[src/rtl/regfile_wb_pkg.sv]
// rtl/regfile_wb_pkg.sv - shared constants and entry type for the register-file write-back path
//
// Purpose : constants and the queued-write entry layout shared by
//           regfile_writeback and wb_queue.
// Contents: WB_XLEN / WB_AW / WB_DEPTH / WB_CW constants, wb_entry_t {rd, data}.
// Optional feature macro used by the consumers: REGFILE_WB_FORWARD_EN.

package regfile_wb_pkg;

   localparam int WB_XLEN  = 32;                    // data width
   localparam int WB_AW    = 5;                     // register address width
   localparam int WB_DEPTH = 4;                     // write-queue entries
   localparam int WB_CW    = $clog2(WB_DEPTH) + 1;  // occupancy counter width

   // One pending register-file write.
   typedef struct packed {
      logic [WB_AW-1:0]   rd;
      logic [WB_XLEN-1:0] data;
   } wb_entry_t;

endpackage

[src/rtl/wb_queue.sv]
// rtl/wb_queue.sv - circular FIFO of pending register-file writes
//
// Purpose : DEPTH-entry circular queue of wb_entry_t. Besides the usual
//           push/pop interface it exposes every stored entry in age order
//           (index 0 = oldest) with a valid vector, so the parent can build
//           the busy scoreboard and search for forwarding matches.
// Ports   : clk, rst_n (async active-low)
//           push, push_entry   - enqueue (ignored while full)
//           pop                - dequeue head (ignored while empty)
//           head               - oldest entry
//           full, empty, count - registered occupancy state
//           age_entry, age_valid - entries oldest-first, valid per slot
// Used with or without REGFILE_WB_FORWARD_EN; the queue itself has no option.

module wb_queue
   import regfile_wb_pkg::*;
#(
   parameter int  DEPTH = WB_DEPTH,
   localparam int PW    = $clog2(DEPTH),
   localparam int CW    = PW + 1
) (
   input  logic             clk,
   input  logic             rst_n,
   input  logic             push,
   input  wb_entry_t        push_entry,
   input  logic             pop,
   output wb_entry_t        head,
   output logic             full,
   output logic             empty,
   output logic [CW-1:0]    count,
   output wb_entry_t        age_entry [DEPTH],
   output logic [DEPTH-1:0] age_valid
);

   wb_entry_t        mem [DEPTH];
   logic [PW-1:0]    rd_ptr;
   logic [PW-1:0]    wr_ptr;
   logic             do_push;
   logic             do_pop;

   assign full    = (count == CW'(DEPTH));
   assign empty   = (count == '0);
   assign do_push = push && !full;
   assign do_pop  = pop && !empty;
   assign head    = mem[rd_ptr];

   // DEPTH is a power of two, so the pointers wrap by plain overflow.
   always_ff @(posedge clk or negedge rst_n) begin
      if (!rst_n) begin
         rd_ptr <= '0;
         wr_ptr <= '0;
         count  <= '0;
      end else begin
         if (do_push) wr_ptr <= wr_ptr + 1'b1;
         if (do_pop)  rd_ptr <= rd_ptr + 1'b1;
         case ({do_push, do_pop})
            2'b10:   count <= count + 1'b1;
            2'b01:   count <= count - 1'b1;
            default: count <= count;
         endcase
      end
   end

   // Storage needs no reset: a slot is only observed while it is valid.
   always_ff @(posedge clk) begin
      if (do_push) mem[wr_ptr] <= push_entry;
   end

   // Rotate storage so slot k is the k-th oldest entry.
   always_comb begin
      for (int k = 0; k < DEPTH; k++) begin
         age_entry[k] = mem[rd_ptr + PW'(k)];
         age_valid[k] = (CW'(k) < count);
      end
   end

endmodule

[src/rtl/regfile_writeback.sv]
// rtl/regfile_writeback.sv - write-side controller for the 32x32 register file
//
// Purpose : accepts destination writes from the load unit (priority) and the
//           ALU, queues them, and drives the single register-file write port
//           one entry per cycle through a registered output stage. Publishes a
//           busy scoreboard of registers with pending writes.
// Ports   : clk, rst (async active-low)
//           ld_valid/ld_ready/ld_rd/ld_data      - load write request
//           alu_valid/alu_ready/alu_rd/alu_data  - ALU write request
//           wb_stall                             - hold the queue head
//           reg_write/wr_rd/wr_data              - registered write port
//           busy_mask                            - registers with pending writes
//           q_count                              - queue occupancy
// Option  : REGFILE_WB_FORWARD_EN adds fwd_rs1/fwd_rs2 lookups returning
//           fwd_hit1/fwd_hit2 and fwd_data1/fwd_data2 (youngest pending value).
// The entry layout comes from regfile_wb_pkg; XLEN/AW must match it.

module regfile_writeback
   import regfile_wb_pkg::*;
#(
   parameter int  XLEN  = WB_XLEN,
   parameter int  AW    = WB_AW,
   parameter int  DEPTH = WB_DEPTH,
   localparam int CW    = $clog2(DEPTH) + 1
) (
   input  logic            clk,
   input  logic            rst,
   input  logic            alu_valid,
   output logic            alu_ready,
   input  logic [AW-1:0]   alu_rd,
   input  logic [XLEN-1:0] alu_data,
   input  logic            ld_valid,
   output logic            ld_ready,
   input  logic [AW-1:0]   ld_rd,
   input  logic [XLEN-1:0] ld_data,
   input  logic            wb_stall,
   output logic            reg_write,
   output logic [AW-1:0]   wr_rd,
   output logic [XLEN-1:0] wr_data,
   output logic [31:0]     busy_mask,
   output logic [CW-1:0]   q_count
`ifdef REGFILE_WB_FORWARD_EN
   ,
   input  logic [AW-1:0]   fwd_rs1,
   input  logic [AW-1:0]   fwd_rs2,
   output logic            fwd_hit1,
   output logic            fwd_hit2,
   output logic [XLEN-1:0] fwd_data1,
   output logic [XLEN-1:0] fwd_data2
`endif
);

   wb_entry_t        push_entry;
   wb_entry_t        head;
   wb_entry_t        age_entry [DEPTH];
   logic [DEPTH-1:0] age_valid;
   logic             full;
   logic             empty;
   logic             ld_fire;
   logic             alu_fire;
   logic             push;
   logic             pop;

   // Readies use only the registered full flag: a pop this cycle does not
   // reopen the queue until the count has updated.
   assign ld_ready  = rst && !full;
   assign alu_ready = rst && !full && !ld_valid;
   assign ld_fire   = ld_valid && ld_ready;
   assign alu_fire  = alu_valid && alu_ready;

   always_comb begin
      push_entry = '{rd: alu_rd, data: alu_data};
      if (ld_fire) push_entry = '{rd: ld_rd, data: ld_data};
   end

   // x0 writes complete their handshake but are dropped here.
   assign push = (ld_fire && (ld_rd != '0)) || (alu_fire && (alu_rd != '0));
   assign pop  = !empty && !wb_stall;

   wb_queue #(.DEPTH(DEPTH)) u_queue (
      .clk        (clk),
      .rst_n      (rst),
      .push       (push),
      .push_entry (push_entry),
      .pop        (pop),
      .head       (head),
      .full       (full),
      .empty      (empty),
      .count      (q_count),
      .age_entry  (age_entry),
      .age_valid  (age_valid)
   );

   always_ff @(posedge clk or negedge rst) begin
      if (!rst) begin
         reg_write <= 1'b0;
         wr_rd     <= '0;
         wr_data   <= '0;
      end else begin
         reg_write <= pop;
         if (pop) begin
            wr_rd   <= head.rd;
            wr_data <= head.data;
         end
      end
   end

   // A register stays busy until its last queued write has been presented.
   always_comb begin
      busy_mask = '0;
      for (int k = 0; k < DEPTH; k++) begin
         if (age_valid[k]) busy_mask[age_entry[k].rd] = 1'b1;
      end
      if (reg_write) busy_mask[wr_rd] = 1'b1;
      busy_mask[0] = 1'b0;
   end

`ifdef REGFILE_WB_FORWARD_EN
   logic [AW-1:0]   fwd_rs   [2];
   logic [1:0]      fwd_hit;
   logic [XLEN-1:0] fwd_data [2];

   assign fwd_rs[0] = fwd_rs1;
   assign fwd_rs[1] = fwd_rs2;

   // Oldest first (output register, then queue head to tail) so the
   // youngest match overwrites earlier ones.
   always_comb begin
      for (int j = 0; j < 2; j++) begin
         fwd_hit[j]  = 1'b0;
         fwd_data[j] = '0;
         if (reg_write && (wr_rd == fwd_rs[j])) begin
            fwd_hit[j]  = 1'b1;
            fwd_data[j] = wr_data;
         end
         for (int k = 0; k < DEPTH; k++) begin
            if (age_valid[k] && (age_entry[k].rd == fwd_rs[j])) begin
               fwd_hit[j]  = 1'b1;
               fwd_data[j] = age_entry[k].data;
            end
         end
         if (fwd_rs[j] == '0) begin
            fwd_hit[j]  = 1'b0;
            fwd_data[j] = '0;
         end
      end
   end

   assign fwd_hit1  = fwd_hit[0];
   assign fwd_hit2  = fwd_hit[1];
   assign fwd_data1 = fwd_data[0];
   assign fwd_data2 = fwd_data[1];
`endif

endmodule

[config.mk]
export PLATFORM = ihp-sg13g2
export DESIGN_NAME = regfile_writeback
export DESIGN_NICKNAME = d
export VERILOG_FILES = /design/src/rtl/regfile_wb_pkg.sv /design/src/rtl/wb_queue.sv /design/src/rtl/regfile_writeback.sv
export SDC_FILE = /design/constraint.sdc
export NUM_CORES = 1
export LEC_CHECK = 0
export ABC_CLOCK_PERIOD_IN_PS = 2100
export BUFFER_PORTS_ARGS = -buffer_cell sg13g2_buf_2
export CAP_MARGIN = 20
export CORE_ASPECT_RATIO = 0.75
export CORE_UTILIZATION = 41
export DETAILED_ROUTE_END_ITERATION = 8
export HOLD_SLACK_MARGIN = 0.12
export SLEW_MARGIN = 0
export SYNTH_ARGS = -nofsm -noshare
export SYNTH_HDL_FRONTEND = slang
export SYNTH_SLANG_ARGS = --single-unit
[constraint.sdc]
create_clock -name clk -period 2.1 [get_ports clk]
set_clock_uncertainty 0.1 [all_clocks]
set_input_delay 0.315 -clock clk [delete_from_list [all_inputs] [get_ports clk]]
set_output_delay 0.315 -clock clk [all_outputs]
set_load 0.02 [all_outputs]
==> flow_metrics.py, run 1 <==
metrics = {
    "setup_path": {
        "crit_fanout": 4,
        "worstPathArrival_ns": 1.65,
        "rrSetupSlack_ns": 0.25,
        "cp-end-kind": "output port",
        "worstPathRequired_ns": 1.68,
        "start_kind": "register",
        "critPathKind": "reg -> out",
    },
    "drt": {
        "drt_wl_total_mm": 38.4,
        "metal3_length_mm": 19.8,
        "wl_per_cell_um": 32.3,
        "drc": 0,
        "wl_metal4_um": 998,
        "drt-pass1-iter-count": 4,
        "vias_per_cell": 6.19,
        "wl_metal2_mm": 17.5,
        "drtAntennaViolNets": 0,
        "initialDrtViolationCount": 285,
        "vias": 7365,
        "highest_layer": "Metal5",
    },
    "yosys": {
        "yosysSeqAreaShare_pct": 49.5,
        "synth_ff_type": "dfrbpq_1",
        "yosys.cell_types.count": 38,
        "ys_ff_latch": 193,
        "yosys-top-cells-area": "dfrbpq_1 49%, mux2_1 19%, mux4_1 10%",
        "netlist_area_um2": 19100,
        "synth_top_area_share_pct": 49.5,
        "yosysWarningCount": 1,
        "syn_inst": 797,
        "avgSynthCellArea_um2": 24.0,
        "netlist.top_cell.by_area": "dfrbpq_1",
    },
    "global_routing": {
        "grtUsageTotal_pct": 7.87,
        "grt_pass1_wl_mm": 57.1,
        "antenna_found_initial": 0,
        "grt_pass1_vias": 7924,
        "overflow": 0,
        "grt_start_max_net_pins": 17,
    },
    "timing": {
        "fmax_mhz": 484,
        "post-route-period-util_pct": 98.4,
        "tightest_slew_ns": 0.422,
        "slew_viol_final": 0,
        "fin_crit_ns": 2.07,
        "setup_viol": 0,
        "slew_headroom_pct": 83.2,
        "finalHoldViolCount": 0,
        "rsz0062_at_grt": "yes",
        "drv_fanout": 1,
        "setup_tns_ns": 0,
        "whs_ns": 0.191,
    },
    "die": {
        "die-area_um2": 63100,
        "core_um2": 46100,
        "num_rows": 49,
        "die_y_um": 222,
        "start_util_pct": 41.5,
        "io_pins": 154,
        "die_x_um": 284,
        "taps": 0,
    },
    "clock_network": {
        "clk_latency_ns": 0.37,
        "clk_pin_slew_worst_paths_ns": 0.03,
        "cts_tree": "built",
        "h-tree-depth": 5,
        "cts_sinks": 193,
        "cts-buffers-inserted": 49,
        "root_buffer": "buf_8",
        "ctsLongestPathBuffers": 3,
    },
    "power_and_ir_drop": {
        "p_leak_nw": 1590,
        "ir_worst_vdd_v": 0.0109,
        "p_per_area_nw_per_um2": 810,
    },
    "place": {
        "placed_cell_area_um2": 21100,
        "dp_hpwl_mm": 29.5,
        "io_buffers": 152,
        "finalWeightedCongestion": 0.575,
    },
    "min_path": {
        "hold_class": "in -> reg",
    },
    "status": {
        "violations": "fanout limit",
        "run_status": "finished with violations",
    },
    "layout": {
        "final_util_pct": 50.5,
        "stdcell_area_um2": 23200,
        "n_antenna_cell": 0,
        "syn_to_final_growth_pct": 21.6,
        "fill_cells": 2518,
        "post_route_cells_drive_above_1_share_pct": 27.1,
        "fin_nets": 1270,
    },
    "run": {
        "cap_violations": 0,
    },
}
==> sequential cells by signal, summed over array words and instances (netlist names) <==
register        count
u_queue.mem       148
wr_data            32
wr_rd               5
u_queue.count       3
u_queue.rd_ptr      2
u_queue.wr_ptr      2
reg_write           1
==> power breakdown <==
group | switching (mW) | internal (mW)
Clock | 1.11 | 2.26
Sequential | 0.767 | 7.52
Combinational | 3.31 | 3.86
Total | 5.19 | 13.6
==> layout by cell type, fill, tap and decap left out, types with 3 or more instances in the layout <==
cell and instances:
a21oi_1 4, buf_1 82, tiehi 148, xnor2_1 3
nand2b_2 8, nor3_1 6, dfrbpq_1 191, mux2_1 205
buf_16 18, and2_1 5, and2_2 6, nor2_2 27
mux2_2 16, buf_2 164, o21ai_1 6, mux4_1 52
nor2b_1 6, a22oi_1 63, nand2_2 5, inv_1 7
and3_2 3, and3_1 5, nand3_1 37, nor3_2 7
buf_8 43, nor2b_2 13, nor2_1 9, nand2_1 29
==> worst max-delay path, cell delays in order, from the launching register on <==
cell      delay, ns
dfrbpq_2       0.25
buf_8          0.10
mux4_1         0.25
or2_2          0.20
nor3_2         0.18
a22oi_1        0.13
nand3_1        0.06
buf_2          0.10
==> per-layer routing <==
layer / global-route usage (%) / vias up
Metal5: 0 / -
Metal4: 0.0417 / 10
Metal3: 15.0 / 197
Metal2: 16.5 / 3350
Metal1: - / 3808
==> worst paths after layout <==
| kind | from | end | depth (start not counted) |
|---|---|---|---|
| min | alu_data[12] | u_queue.mem[3][12] | 3 |
| max | u_queue.rd_ptr[0] | busy_mask[15] | 7 |
| max in group asynchronous | rst | wr_data[29] | 5 |
| min reg2reg | wr_data[7] | wr_data[7] | 1 |
| max reg2reg | u_queue.rd_ptr[0] | wr_data[15] | 6 |
| min in group asynchronous | rst | wr_data[7] | 2 |
==> cells in the mapped netlist, types with 6 or more instances <==
master / number
a22oi_1: 63
and2_1: 11
and3_1: 6
buf_1: 30
buf_16: 10
buf_2: 7
buf_8: 14
dfrbpq_1: 193
inv_1: 7
mux2_1: 205
mux2_2: 16
mux4_1: 52
nand2_1: 34
nand2b_1: 9
nand3_1: 37
nor2_1: 33
nor2b_1: 15
nor3_1: 9
o21ai_1: 6
==> layout make-up <==
| cell class | count | area (µm²) | area share (%) |
|---|---|---|---|
| Clock buffer | 49 | 1500 | 6.47 |
| Multi-Input combinational cell | 528 | 8680 | 37.3 |
| Tie cell | 149 | 1080 | 4.65 |
| Sequential cell | 193 | 9460 | 40.7 |
| Clock inverter | 1 | 5.44 | 0.0234 |
| Timing Repair Buffer | 261 | 2450 | 10.6 |
| Inverter | 9 | 58.1 | 0.250 |
==> through the flow <==
stage,std cells,worst slack (ns),power [mW]
CTS,1166,-0.00539,18.4
finish,1190,0.0328,18.8
detailed placement,1103,0.125,14.7
global route,1190,-0.0769,19.7
global placement,1103,0.139,14.7
floorplan,944,0.528,13.2
==> cells by family after synthesis <==
family	share of synthesized area [%]
compound gates	4.27
xor+xnor	0.304
buf+inv	6.17
flops	49.5
mux	31.5
other cells	0.0760
simple gates	8.20
==> what timing repair did <==
| action | 4_1_cts | 5_1_grt |
|---|---|---|
| endpoints found under the hold margin | 2 | 0 |
| setup buffers | 12 | 25 |
| resized for setup | 34 | 41 |
| setup endpoints to repair | 31 | 31 |
| gates cloned | 0 | 0 |
| pin swaps | 0 | 39 |
| hold buffers | 1 | 0 |
Note: power is estimated with default switching activity, not from simulation.
==> run 2, diff against run 1 <==
Settings changed: CORE_MARGIN from default to 22, RECOVER_POWER from default to 50.
==> flow_metrics.py, run 2 (synthesis results as in run 1) <==
metrics = {
    "min_path": {
        "hold_class": "in -> reg",
    },
    "place": {
        "dp_hpwl_mm": 30.0,
        "io_buffers": 152,
        "finalWeightedCongestion": 0.601,
    },
    "clock_network": {
        "h-tree-depth": 5,
        "ctsLongestPathBuffers": 3,
        "root_buffer": "buf_8",
        "clk_latency_ns": 0.38,
        "cts_tree": "built",
        "clk_pin_slew_worst_paths_ns": 0.03,
        "cts-buffers-inserted": 49,
        "cts_sinks": 193,
    },
    "global_routing": {
        "overflow": 0,
        "grt_pass1_vias": 8007,
        "grt_start_max_net_pins": 17,
        "grt_pass1_wl_mm": 58.7,
        "antenna_found_initial": 0,
        "grtUsageTotal_pct": 7.53,
    },
    "timing": {
        "fin_crit_ns": 2.06,
        "setup_viol": 0,
        "rsz0062_at_grt": "yes",
        "setup_tns_ns": 0,
        "post-route-period-util_pct": 97.9,
        "slew_headroom_pct": 83.5,
        "slew_viol_final": 0,
        "fmax_mhz": 486,
        "finalHoldViolCount": 0,
        "tightest_slew_ns": 0.413,
        "whs_ns": 0.183,
        "drv_fanout": 1,
    },
    "power_and_ir_drop": {
        "ir_worst_vdd_v": 0.00730,
        "power_frac_clock_pct": 18.2,
        "p_leak_nw": 1610,
        "p_per_area_nw_per_um2": 809,
        "power.internal_mw": 13.4,
        "power_frac_comb_pct": 37.2,
        "p_sw_mw": 5.16,
        "p_sw_share_pct": 27.8,
        "p_seq_share_pct": 44.6,
    },
    "drt": {
        "drt-pass1-iter-count": 5,
        "drtAntennaViolNets": 0,
        "vias_per_cell": 6.16,
        "metal3_length_mm": 20.1,
        "drc": 0,
        "wl_per_cell_um": 33.0,
        "wl_metal4_mm": 1.18,
        "vias": 7290,
        "drt_wl_total_mm": 39.1,
        "initialDrtViolationCount": 284,
        "highest_layer": "Metal5",
        "wl_metal2_mm": 17.7,
    },
    "die": {
        "taps": 0,
        "num_rows": 49,
        "io_pins": 154,
        "core_um2": 46100,
        "start_util_pct": 41.4,
        "die-area_um2": 67800,
        "die_x_um": 293,
        "die_y_um": 231,
    },
    "setup_path": {
        "rrSetupSlack_ns": 0.36,
        "start_kind": "register",
        "worstPathRequired_ns": 1.68,
        "critPathKind": "reg -> out",
        "worstPathArrival_ns": 1.64,
        "crit_fanout": 4,
        "cp-end-kind": "output port",
    },
    "layout": {
        "final_common_cell": "mux2_1",
        "n_antenna_cell": 0,
        "final_util_pct": 49.7,
        "layout_common_cells": "205 x mux2_1, 191 x dfrbpq_1, 148 x tiehi, 124 x buf_1, 117 x buf_2",
        "largest_reg_flops": 148,
        "fin_nets": 1264,
        "syn_to_final_growth_pct": 20.0,
        "fill_cells": 2551,
        "top_regs": "u_queue.mem (148), wr_data (32), wr_rd (5)",
        "post_route_cells_drive_above_1_share_pct": 21.5,
        "largest_register": "u_queue.mem",
    },
    "status": {
        "violations": "fanout limit",
        "run_status": "finished with violations",
    },
    "run": {
        "cap_violations": 0,
    },
}
==> run 2: cell count changes in the layout (fill, tap and decap cells not counted), sizes merged <==
cell         change
buf              -7
dlygate4sd3      +1
==> run 2: routing by layer <==
| layer | vias to the layer above | global-route usage (%) |
|---|---|---|
| Metal1 | 3795 | - |
| Metal2 | 3275 | 15.9 |
| Metal3 | 208 | 14.3 |
| Metal4 | 12 | 0.0630 |
| Metal5 | - | 0 |
==> run 2: worst paths after layout <==
path                                         from                  to  cells after the start
worst min register to register        wr_data[13]         wr_data[13]                      1
worst max-delay path            u_queue.rd_ptr[0]        busy_mask[2]                      8
max in group asynchronous                     rst          wr_data[0]                      4
worst min-delay path                 alu_data[21]  u_queue.mem[1][21]                      3
worst max register to register  u_queue.rd_ptr[0]         wr_data[27]                      5
min in group asynchronous                     rst    u_queue.count[2]                      2
==> run 2: timing repair <==
item | 4_1_cts | 5_1_grt
hold buffers | 2 | 0
resized for setup | 29 | 25
setup buffers | 10 | 22
endpoints found under the setup margin | 31 | 31
pin swaps | 1 | 14
endpoints found under the hold margin | 4 | 0
==> run 2: cell type report <==
type | instances | area [µm²] | area share [%]
sequential | 193 | 9460 | 41.2
multi-input combinational | 528 | 8620 | 37.6
timing repair buffer | 255 | 2210 | 9.65
clock buffer | 49 | 1500 | 6.56
tie | 149 | 1080 | 4.71
inverter | 9 | 56.2 | 0.245
clock inverter | 1 | 5.44 | 0.0237
==> run 2: power by group through the flow <==
stage / registers, mW / clock network [mW] / logic [mW]
2_1_floorplan: 8.24 / 0 / 4.93
3_3_place_gp: 8.30 / 0 / 6.34
3_5_place_dp: 8.34 / 0 / 6.37
4_1_cts: 8.30 / 3.43 / 6.62
5_1_grt: 8.45 / 3.57 / 7.41
6_report: 8.28 / 3.38 / 6.90
==> run 2: stage by stage <==
step           instance area [µm²]  power, mW  cells  worst slack, ns
2_1_floorplan                20200       13.2    944            0.528
3_3_place_gp                 21000       14.6   1100            0.154
3_5_place_dp                 21000       14.7   1100            0.136
4_1_cts                      22700       18.3   1162           0.0204
5_1_grt                      22900       19.4   1184          -0.0474
6_report                     22900       18.6   1184           0.0434
==> run 2: critical path: stages (launching register included) <==
cell,delay (ns)
dfrbpq_2,0.22
buf_8,0.10
mux4_1,0.24
or2_2,0.17
buf_1,0.09
nor3_2,0.15
a22oi_1,0.12
nand3_1,0.07
buf_2,0.12
==> run 3, diff against run 2 <==
Settings changed: ABC_AREA from default to 1.
==> flow_metrics.py, run 3 <==
metrics = {
    "status": {
        "run_status": "finished with violations",
        "violations": "fanout limit, setup timing",
    },
    "layout": {
        "largest_reg_flops": 148,
        "largest_register": "u_queue.mem",
        "syn_to_final_growth_pct": 28.6,
        "final_common_cell": "nand2_1",
        "regArea_um2": 9460,
        "stdcell_area_um2": 26300,
        "top_regs": "u_queue.mem (148), wr_data (32), wr_rd (5)",
        "layout_common_cells": "282 x nand2_1, 240 x o21ai_1, 191 x buf_1, 191 x dfrbpq_1, 177 x inv_1",
        "fill_cells": 2875,
        "multiInputGateArea_um2": 9550,
        "n_antenna_cell": 0,
        "post_route_cells_drive_above_1_share_pct": 21.4,
        "fin_nets": 2066,
    },
    "yosys": {
        "yosysWarningCount": 1,
        "syn_inst": 1492,
        "ys_ff_latch": 193,
        "yosys.cell_types.count": 31,
        "netlist.top_cell.by_area": "dfrbpq_1",
        "synth_top_area_share_pct": 46.2,
        "yosysSeqAreaShare_pct": 46.2,
        "yosysMostFrequentCell": "nand2_1",
        "ys_top_cells_by_count": "326 x nand2_1, 240 x o21ai_1, 193 x dfrbpq_1, 184 x inv_1, 151 x nor2_1",
        "netlist_area_um2": 20500,
        "synth_ff_type": "dfrbpq_1",
        "yosys-top-cells-area": "dfrbpq_1 46%, nand2_1 12%, o21ai_1 11%",
        "avgSynthCellArea_um2": 13.7,
    },
    "min_path": {
        "hold_class": "in -> reg",
        "holdPathEnd": "u_queue.mem[0][26]",
        "hold_depth": 4,
        "hp-start": "alu_data[26]",
    },
    "global_routing": {
        "grt_pass1_wl_mm": 73.2,
        "top_usage_layer": "Metal2",
        "use_metal4_pct": 0.0673,
        "grt_start_max_net_pins": 17,
        "overflow": 0,
        "grt_pass1_vias": 10900,
        "antenna_found_initial": 0,
        "grtUsageTotal_pct": 8.73,
        "metal2_usage_pct": 20.2,
        "metal3_usage_pct": 15.2,
    },
    "die": {
        "taps": 0,
        "num_rows": 51,
        "die_y_um": 237,
        "core_um2": 49700,
        "start_util_pct": 41.2,
        "die_x_um": 302,
        "io_pins": 154,
        "die-area_um2": 71700,
    },
    "power_and_ir_drop": {
        "p_leak_nw": 1620,
        "p_seq_share_pct": 36.9,
        "ir_worst_vdd_v": 0.0489,
        "p_sw_share_pct": 36.5,
        "p_total_mw": 21.8,
        "p_per_area_nw_per_um2": 829,
        "power_frac_clock_pct": 15.6,
        "power_frac_comb_pct": 47.5,
        "p_sw_mw": 7.96,
        "power.internal_mw": 13.8,
    },
    "timing": {
        "slew_headroom_pct": 83.2,
        "fin_ws_ns": -0.132,
        "rsz0062_at_grt": "yes",
        "post-route-period-util_pct": 106,
        "slew_viol_final": 0,
        "setup_viol": 32,
        "whs_ns": 0.168,
        "drv_fanout": 1,
        "tightest_slew_ns": 0.421,
        "setup_tns_ns": -2.77,
        "finalHoldViolCount": 0,
        "fmax_mhz": 448,
        "fin_crit_ns": 2.23,
    },
    "place": {
        "placed_cell_area_um2": 23100,
        "finalWeightedCongestion": 0.545,
        "io_buffers": 152,
        "dp_hpwl_mm": 37.4,
    },
    "setup_path": {
        "worstPathArrival_ns": 1.82,
        "critPathSlowestCell": "dfrbpq_2",
        "cp_num_buf_inv": 5,
        "crit_fanout": 5,
        "worstPathRequired_ns": 1.68,
        "start_kind": "register",
        "cpLargestDelayFamily": "buffers and inverters",
        "cpPeakStageDelay_ns": 0.20,
        "cpMostUsedCell": "buf_2",
        "r2r-end": "wr_rd[2]",
        "crit_chain": "buf_2 > xor2_1 > buf_2 > o21ai_1 > buf_2 > buf_1 > nor2_2 > nand2_2 > nor2_1 > nor2_1 > nand2_1 > buf_2",
        "r2r-start": "u_queue.rd_ptr[0]",
        "rr_worst_depth": 23,
        "cp.depth": 12,
        "critPathKind": "reg -> out",
        "rrSetupSlack_ns": -0.06,
        "cp-end-kind": "output port",
    },
    "drt": {
        "wl_per_cell_um": 24.7,
        "drt_wl_total_mm": 49.1,
        "drc": 0,
        "vias": 11000,
        "vias_per_cell": 5.56,
        "drtAntennaViolNets": 0,
        "drt-pass1-iter-count": 4,
        "initialDrtViolationCount": 615,
    },
    "clock_network": {
        "clk_pin_slew_worst_paths_ns": 0.03,
        "cts_sinks": 193,
        "root_buffer": "buf_8",
        "cts_tree": "built",
        "hold_buffers": 0,
        "h-tree-depth": 5,
        "clk_latency_ns": 0.38,
        "ctsLongestPathBuffers": 3,
        "cts-buffers-inserted": 49,
    },
    "run": {
        "cap_violations": 0,
    },
}
run 3: power groups by stage:
stage                     Combinational [mW]  Sequential, mW  Clock, mW
after CTS                               8.80            8.06       3.43
final                                   10.4            8.05       3.40
after detailed placement                7.81            8.10          0
after global routing                    11.2            8.18       3.60
after global placement                  7.70            8.06          0
after floorplan                         5.24            8.11          0
run 3: area by class of cell:
| cell class | count | area share [%] |
|---|---|---|
| Clock buffer | 49 | 5.72 |
| Clock inverter | 1 | 0.0207 |
| Inverter | 188 | 4.03 |
| Multi-Input combinational cell | 1024 | 36.3 |
| Sequential cell | 193 | 36.0 |
| Tie cell | 149 | 4.11 |
| Timing Repair Buffer | 382 | 13.8 |
run 3: worst max path at each step:
stage / start / to / slack (ns)
final: u_queue.rd_ptr[0] / busy_mask[7] / -0.13
after global routing: u_queue.rd_ptr[0] / busy_mask[7] / -0.29
after CTS: u_queue.rd_ptr[0] / busy_mask[12] / -0.03
after detailed placement: u_queue.rd_ptr[0] / busy_mask[15] / 0.11
after global placement: u_queue.rd_ptr[0] / busy_mask[15] / 0.12
after floorplan: u_queue.rd_ptr[0] / busy_mask[8] / 0.46
run 3: kinds of logic (layout without fill, tap and decap cells):
group	count (synthesis)	count (layout)	share of synthesized area, %
compound gates	395	395	18.1
xor+xnor	6	6	0.426
buf+inv	273	620	9.99
flops	193	193	46.2
mux	34	34	3.01
other cells	2	149	0.0709
simple gates	589	589	22.2
run 3: through the flow:
| step | utilization, % | worst slack (ns) | instances |
|---|---|---|---|
| floorplan | - | 0.458 | 1639 |
| global placement | 46.4 | 0.121 | 1850 |
| detailed placement | 46.4 | 0.106 | 1850 |
| CTS | 51.1 | -0.0317 | 1951 |
| global route | 52.9 | -0.289 | 1986 |
| finish | 52.9 | -0.132 | 1986 |
run 3: what timing repair did:
item,CTS,global route
setup buffers,58,38
endpoints found under the setup margin,31,32
resized for setup,70,143
endpoints found under the hold margin,0,0
pin swaps,52,62
run 3: layer usage:
metal	share of wire [%]	routed length, µm
Metal2	50	24700
Metal5	0.12	57
Metal4	3.1	1530
Metal3	47	22800
run 3: tightest hold or removal path: stages:
cell     delay [ns]
buf_2          0.06
mux2_1         0.14
nand2_1        0.05
o21ai_1        0.04
